`src/rtl/cmp_pkg.sv`:
```
// Shared types and helpers for the sequential magnitude comparator.
// Holds the FSM state encoding, the per-slice result code and the index-width helper.
package cmp_pkg;

    typedef enum logic [1:0] {
        IDLE    = 2'd0,
        COMPARE = 2'd1,
        DONE    = 2'd2
    } state_t;

    typedef enum logic [1:0] {
        RES_NONE = 2'd0,
        RES_GT   = 2'd1,
        RES_LT   = 2'd2,
        RES_EQ   = 2'd3
    } res_t;

    // A single-slice scan still needs a 1-bit index register.
    function automatic int idx_width(input int nchunk);
        return (nchunk > 1) ? $clog2(nchunk) : 1;
    endfunction

endpackage

```
`src/rtl/comparator_chunk.sv`:
```
// Combinational CHUNK-bit unsigned magnitude slice.
// Exactly one of gt_o/lt_o/eq_o is high for any input pair.
module comparator_chunk #(
    parameter int CHUNK = 4
) (
    input  logic [CHUNK-1:0] a_i,
    input  logic [CHUNK-1:0] b_i,
    output logic             gt_o,
    output logic             lt_o,
    output logic             eq_o
);

    assign gt_o = (a_i >  b_i);
    assign lt_o = (a_i <  b_i);
    assign eq_o = (a_i == b_i);

endmodule

```
`src/rtl/comparator_seq.sv`:
```
// Multi-cycle magnitude comparator: scans latched operands MSB slice first,
// one CHUNK-bit slice per clock, stopping at the first differing slice.
module comparator_seq
    import cmp_pkg::*;
#(
    parameter int WIDTH = 32,
    parameter int CHUNK = 4
) (
    input  logic             clk,
    input  logic             rst_n,
    input  logic             start,
    input  logic             flush,
    input  logic [WIDTH-1:0] a,
    input  logic [WIDTH-1:0] b,
    input  logic             is_signed,
    output logic             busy,
    output logic             done,
    output logic             greater,
    output logic             less,
    output logic             equal
);

    localparam int NCHUNK = WIDTH / CHUNK;
    localparam int IW     = idx_width(NCHUNK);
    localparam logic [WIDTH-1:0] MSB_MASK = WIDTH'(1) << (WIDTH - 1);

    generate
        if ((WIDTH % CHUNK) != 0) begin : g_bad_width
            $error("comparator_seq: WIDTH must be a multiple of CHUNK");
        end
    endgenerate

    state_t           state_q;
    logic [WIDTH-1:0] a_q, b_q;
    logic [WIDTH-1:0] a_d, b_d;
    logic [IW-1:0]    idx_q;
    logic             gt_q, lt_q, eq_q;

    logic [CHUNK-1:0] a_slices [NCHUNK];
    logic [CHUNK-1:0] b_slices [NCHUNK];
    logic [CHUNK-1:0] a_sel, b_sel;
    logic             c_gt, c_lt, c_eq;
    res_t             res;

    // Flipping the sign bit maps two's complement onto offset binary,
    // so the scan itself is always unsigned.
    assign a_d = is_signed ? (a ^ MSB_MASK) : a;
    assign b_d = is_signed ? (b ^ MSB_MASK) : b;

    generate
        for (genvar gi = 0; gi < NCHUNK; gi++) begin : g_slice
            assign a_slices[gi] = a_q[gi*CHUNK +: CHUNK];
            assign b_slices[gi] = b_q[gi*CHUNK +: CHUNK];
        end
    endgenerate

    assign a_sel = a_slices[idx_q];
    assign b_sel = b_slices[idx_q];

    comparator_chunk #(.CHUNK(CHUNK)) u_chunk (
        .a_i  (a_sel),
        .b_i  (b_sel),
        .gt_o (c_gt),
        .lt_o (c_lt),
        .eq_o (c_eq)
    );

    always_comb begin
        res = RES_NONE;
        if (c_gt)      res = RES_GT;
        else if (c_lt) res = RES_LT;
        else if (c_eq) res = RES_EQ;
    end

    always_ff @(posedge clk or negedge rst_n) begin
        if (!rst_n) begin
            state_q <= IDLE;
            a_q     <= '0;
            b_q     <= '0;
            idx_q   <= '0;
            gt_q    <= 1'b0;
            lt_q    <= 1'b0;
            eq_q    <= 1'b0;
        end else if (flush) begin
            state_q <= IDLE;
            gt_q    <= 1'b0;
            lt_q    <= 1'b0;
            eq_q    <= 1'b0;
        end else begin
            case (state_q)
                IDLE, DONE: begin
                    if (start) begin
                        a_q     <= a_d;
                        b_q     <= b_d;
                        idx_q   <= IW'(NCHUNK - 1);
                        gt_q    <= 1'b0;
                        lt_q    <= 1'b0;
                        eq_q    <= 1'b0;
                        state_q <= COMPARE;
                    end else begin
                        state_q <= IDLE;
                    end
                end
                COMPARE: begin
                    case (res)
                        RES_GT: begin
                            gt_q    <= 1'b1;
                            state_q <= DONE;
                        end
                        RES_LT: begin
                            lt_q    <= 1'b1;
                            state_q <= DONE;
                        end
                        RES_EQ: begin
                            if (idx_q == '0) begin
                                eq_q    <= 1'b1;
                                state_q <= DONE;
                            end else begin
                                idx_q <= idx_q - 1'b1;
                            end
                        end
                        default: state_q <= COMPARE;
                    endcase
                end
                default: state_q <= IDLE;
            endcase
        end
    end

    assign busy    = (state_q == COMPARE);
    assign done    = (state_q == DONE);
    assign greater = gt_q;
    assign less    = lt_q;
    assign equal   = eq_q;

endmodule

```
`config.mk`:
```
export PLATFORM = ihp-sg13g2
export DESIGN_NAME = comparator_seq
export DESIGN_NICKNAME = d
export VERILOG_FILES = /design/src/rtl/cmp_pkg.sv /design/src/rtl/comparator_chunk.sv /design/src/rtl/comparator_seq.sv
export SDC_FILE = /design/constraint.sdc
export NUM_CORES = 1
export LEC_CHECK = 0
export ABC_CLOCK_PERIOD_IN_PS = 4350
export BUFFER_PORTS_ARGS = -buffer_cell sg13g2_buf_2
export CELL_PAD_IN_SITES_DETAIL_PLACEMENT = 1
export CELL_PAD_IN_SITES_GLOBAL_PLACEMENT = 1
export CORE_UTILIZATION = 50
export DETAILED_ROUTE_END_ITERATION = 8
export GPL_ROUTABILITY_DRIVEN = 0
export PLACE_DENSITY = 0.95
export SLEW_MARGIN = 30
export SYNTH_ARGS = -nofsm -noshare
export SYNTH_HDL_FRONTEND = slang
export SYNTH_SLANG_ARGS = --single-unit
```
`constraint.sdc`:
```
create_clock -name clk -period 4.35 [get_ports clk]
set_clock_uncertainty 0.15 [all_clocks]
set_input_delay 0.87 -clock clk [delete_from_list [all_inputs] [get_ports clk]]
set_output_delay 0.87 -clock clk [all_outputs]
set_load 0.01 [all_outputs]
```
==> results of run 1 <==
[cell families after synthesis]
kind of cell	after synthesis	share of synthesized area, %
xor gates and xnor gates	20	4.506
buffers and inverters	18	2.675
and+or+nand+nor	49	6.590
AOI/OAI and AO/OA	14	2.251
DFF	72	54.75
muxes	84	29.23
[layer usage]
layer / global-route usage, % / vias to the layer above / part of all wire (%)
Metal1: - / 1221 / -
Metal2: 20.31 / 1065 / 58
Metal5: 0 / - / 0.72
Metal4: 0 / 4 / 1.1
Metal3: 11.05 / 31 / 40
[synthesized netlist by cell type, drive strengths merged (3+ instances only)]
cell,n
nand2b,8
buf,13
xor2,8
nor2b,13
inv,5
a22oi,3
nand2,9
a21oi,6
nor2,8
dfrbpq,72
mux2,66
mux4,18
xnor2,12
and2,4
[final cells by class]
class / instances / share of cell area [%]
Clock buffer: 17 / 5.172
Clock inverter: 8 / 0.5747
Inverter: 5 / 0.3592
Multi-Input combinational cell: 167 / 36.21
Sequential cell: 72 / 46.55
Timing Repair Buffer: 98 / 11.14
[worst min path at each step]
stage / start / endpoint / slack (ps) / depth (start not counted)
after floorplan: a_q[31] / a_q[31] / 130 / 2
after global routing: equal / equal / 170 / 2
after detailed placement: equal / equal / 130 / 2
final: equal / equal / 140 / 2
after global placement: equal / equal / 130 / 2
after CTS: equal / equal / 140 / 2
[state kept, by name (all words and copies together), names as in the netlist]
| signal | cells |
|---|---|
| a_q | 32 |
| b_q | 32 |
| idx_q | 3 |
| state_q | 2 |
| equal | 1 |
| greater | 1 |
| less | 1 |
[per-stage QoR]
step / setup WS (ps) / cells / area (sq um)
floorplan: 2277 / 257 / 6443
global placement: 1845 / 342 / 7141
detailed placement: 1706 / 342 / 7141
CTS: 2031 / 367 / 7577
global route: 1883 / 367 / 7577
finish: 2015 / 367 / 7577
[power breakdown]
| part | total, mW | switching, mW | internal (mW) |
|---|---|---|---|
| combinational | 0.348 | 0.134 | 0.215 |
| sequential | 1.11 | 0.0689 | 1.04 |
| clock | 0.461 | 0.178 | 0.282 |
[worst reg2reg max path, stage by stage, from the launching register on]
cell,delay [ps]
dfrbpq_1,390
buf_1,310
buf_1,340
mux4_1,180
nand2_1,60
a221oi_1,350
nand3_1,230
mux2_1,170
==> metrics, run 1 <==
Final Max Tran Viols 0; multi-input logic area 2743 sq um; pin count of the biggest net entering global routing 17; Die X 148.5 um; CP max FO 8; # port buffers 73; Reg clk slew, reported paths 30 ps; Worst Setup End Kind flip-flop; Synth cell types 25; Routed Metal3 length 4.717 mm; Final Hold Viols 0; Slew @ Worst Pin 394.3 ps; Tap Cells 0; Via density 6.324; H-Tree Depth 4; top cell type's share of synthesized area 54.75%; FF+latch count, synth 72; Top FF cell, synth dfrbpq_1; Sink Count 72; failing checks max-fanout violations; max-cap viol count 0; Final setup viols 0; Power Total 1.920 mW; Die H 148.5 um; achievable frequency 428.3 MHz; post-synthesis sequential area ratio 54.75%; Clk Latency, worst-skew pair 340 ps; die area 22060 sq um; share of layout cells above drive strength 1 24.52%; Setup crit start kind primary input; Period minus WS final 2335 ps; Root Driver buf_4; Req. time, crit path 4420 ps; CP most frequent cell buf_1; utilization after layout 61.28%; Fin Setup TNS 0 ps; Max Root-Sink Buffers 2; delay-heaviest family, CP buffers and inverters; DRC 0; Area Overhead vs Synth 17.60%; Setup CP Type primary input to flip-flop; GR Util All Layers 7.569%; initial antenna violation count 0; r2r setup slk 2030 ps; Final ANT Viol Nets 0; commonest non-fill, non-tap cell in the layout buf_2; DP HPWL 9.197 mm; Synth Area per Inst 25.07 sq um; FILL cells 730; crit path launch start; Synth Net Count 326; fin crit share 53.68%; Synth Warn # 1; PD cells 253.5 nW/um^2; Metal4 Wirelength 134 um; I/O pins 74; WL final 11.72 mm; Max stage delay on crit path 250 ps; HP Class flip-flop to flip-flop; ANT cells 0; Syn Inst Count 257; first-pass GRT wire length 18.10 mm; Num CTS Buffers 17; Final nets 430; RR Endpoint idx_q[0]; Critical-path top delay cell buf_1; CTS tree done; initial DRC count 116; worst vdd ir 1.726 mV; critical path arrival 2400 ps; Critical Path End a_q[25]; R2R Path Start idx_q[2]; Congestion Overflow GR 0; Crit path buffers/inverters 5; LEAKAGE 315.1 nW; Initial DRT Pass Iterations 4; crit-path cells buf_2 > nor2b_1 > nor2b_1 > buf_1 > buf_1 > buf_1 > buf_1 > mux2_1; Slew headroom 84.27%; max-fanout violation count 1; initial core utilization 52.11%; Rows 29; CP Depth 8; Register Area 3527 sq um; most frequent cells in the layout buf_2 (73), dfrbpq_1 (72), mux2_1 (66); core area 12370 sq um; Post-CTS Repair Setup Buffers 0; RSZ-0062 raised after global routing no; CTS resizes 0; wire length on Metal2 6.788 mm; R2R depth 7; worst hold margin 144.7 ps; via count of the first global-routing pass 2593; cell taking the most area after synthesis dfrbpq_1; status finished, violations left; routed via count 2321; Synth area leaders dfrbpq_1 (55%), mux2_1 (19%), mux4_1 (11%), xnor2_1 (2.7%), nor2b_1 (1.8%); CTS Hold Buffers Added 0; synthesized area 6443 sq um; routed length per instance 31.95 um
No activity file was read; power rests on OpenSTA's default activity.
==> inputs of run 2 (changes only) <==
- ABC_CLOCK_PERIOD_IN_PS: 4350 -> 2350
- CORE_UTILIZATION: 50 -> 47
- PLACE_DENSITY: 0.95 -> 0.93
- clock period: 4.35 -> 2.35 ns (I/O delays scaled with it)
==> run 2 against run 1 <==
The run still ends with max-fanout violations unresolved. Flip-flop and latch count is the same. Total power up 85%. Core utilization is 3.6 points lower. Die area rose by 4.9%. First-iteration DRC count shrank 30%. Critical path type is now flip-flop to flip-flop.
==> metrics, run 2 (synthesis gave the netlist of run 1 again) <==
status finished, violations left; failing checks max-fanout violations; HP Start a_q[30]; crit-path cells buf_2 > mux4_1 > xnor2_1 > nand4_1 > a221oi_1 > nand3_1 > mux2_1; DRC 0 (unchanged); R2R Path Start idx_q[2]; pre-CTS setup slack 215.8 ps (-1490 ps); CP max FO 7 (-1); commonest non-fill, non-tap cell in the layout buf_2; WL final 11.95 mm (+2.0%); PD cells 466.6 nW/um^2 (+84%); Rows 30 (+3.4%); first-pass GRT wire length 18.60 mm (+2.7%); Initial DRT Pass Iterations 4 (unchanged); final instance area 7628 sq um (+0.67%); ANT cells 0 (unchanged); Worst Slack Setup Final 187.6 ps (-1827 ps); Root Driver buf_4; Num CTS Buffers 17 (unchanged); Area Overhead vs Synth 18.39%; FILL cells 792 (+8.5%); HP Class flip-flop to flip-flop; placed cells 348 (+1.8%); initial antenna violation count 0 (unchanged); Final Max Tran Viols 0 (unchanged); max-cap viol count 0 (unchanged); fin crit share 92.01%; core area 13230 sq um (+7.0%); Max stage delay on crit path 420 ps (+170 ps); Sink Count 72 (unchanged); CTS Hold Buffers Added 0 (unchanged); worst hold margin 170.2 ps (+25.55 ps); routed via count 2335 (+0.60%); Final Hold Viols 0 (unchanged); Hold EP a_q[30]; Max Root-Sink Buffers 2 (unchanged); wire length on Metal2 6.678 mm (-1.6%); Top Registers a_q (32), b_q (32), idx_q (3); fin cells 373 (+1.6%); Hold Crit Depth 1 (-1); achievable frequency 462.5 MHz; most frequent cells in the layout buf_2 (77), dfrbpq_1 (72), mux2_1 (66); Slew headroom 82.63% (-1.6 points); routed length per instance 32.05 um (+0.31%); Routed Metal3 length 5.126 mm (+8.7%); via count of the first global-routing pass 2681 (+3.4%); critical path arrival 2230 ps (-170 ps); Post-CTS Repair Setup Buffers 0 (unchanged); pin count of the biggest net entering global routing 17 (unchanged); Worst Setup End Kind flip-flop; Congestion Overflow GR 0 (unchanged); Die X 152.1 um (+2.4%); RSZ-0062 raised after global routing no; Slew @ Worst Pin 435.5 ps (+41.16 ps); CTS resizes 0 (unchanged); H-Tree Depth 4 (unchanged); # port buffers 73 (unchanged); Setup crit start kind flip-flop; Critical-path top delay cell a221oi_1; Req. time, crit path 2410 ps (-2010 ps); dpl cell area 7192 sq um (+0.71%); Top Layer Used Metal4; Clk Latency, worst-skew pair 340 ps (about the same); multi-input logic area 2743 sq um (unchanged); max-fanout violation count 1 (unchanged); RR Endpoint idx_q[0]; Metal4 Wirelength 149 um (+11%); initial core utilization 48.71% (-3.4 points); Reg clk slew, reported paths 30 ps (about the same); Die H 152.1 um (+2.4%); r2r setup slk 190 ps (-1840 ps); Final setup viols 0 (unchanged); R2R depth 7 (unchanged); GR Util All Layers 7.345% (-0.22 points); Final ANT Viol Nets 0 (unchanged); worst vdd ir 6.243 mV (+260%); LEAKAGE 367.5 nW (+17%); share of layout cells above drive strength 1 25.20% (+0.68 points); DP HPWL 9.533 mm (+3.7%); die area 23130 sq um (+4.9%); CTS tree done; initial DRC count 81 (-30%); Register Area 3527 sq um (unchanged); Setup CP Type flip-flop to flip-flop; Via density 6.260 (-1.0%); Final nets 436 (+1.4%); I/O pins 74 (unchanged); Tap Cells 0 (unchanged); Period minus WS final 2162 ps; Fin Setup TNS 0 ps (unchanged)
[run 2: changes by cell type in the layout (fill, tap and decap cells not counted), sizes merged]
cell	before	now
buf	115	121
[run 2: per-layer routing]
layer,vias up,global-route usage [%]
Metal3,19,11.45
Metal1,1237,-
Metal4,0,0
Metal5,-,0
Metal2,1079,18.81
[run 2: cell type report]
type / count / area share [%]
Sequential cell: 72 / 46.24
Multi-Input combinational cell: 167 / 35.97
Timing Repair Buffer: 104 / 11.73
Clock buffer: 17 / 5.138
Clock inverter: 8 / 0.5709
Inverter: 5 / 0.3568
[run 2: how the worst max path moves through the flow]
stage	slack (ps)	endpoint	cells after the start	startpoint
final	190	idx_q[0]	7	idx_q[2]
after global routing	60	idx_q[0]	7	idx_q[2]
after CTS	200	idx_q[0]	7	idx_q[2]
after detailed placement	220	idx_q[0]	7	idx_q[2]
after global placement	320	idx_q[0]	7	idx_q[2]
after floorplan	650	idx_q[0]	7	idx_q[2]
[run 2: power by group]
group / internal, mW / switching [mW] / total [mW]
clock network: 0.523 / 0.326 / 0.849
logic: 0.401 / 0.247 / 0.647
registers: 1.93 / 0.134 / 2.06
total: 2.85 / 0.707 / 3.56
[run 2: stage by stage]
stage	power [mW]	util [%]
2_1_floorplan	2.524	-
3_3_place_gp	2.685	54.38
3_5_place_dp	2.721	54.38
4_1_cts	3.580	57.67
5_1_grt	3.720	57.67
6_report	3.559	57.67
[run 2: worst max-delay path, delay by kind of cell, from the launching register on]
kind,cells,cell delay (ps)
AO/OA/AOI/OAI,1,420
XOR/XNOR,1,90
buffers and inverters,1,200
flip-flops,1,360
multiplexers,2,430
AND/OR/NAND/NOR,2,390
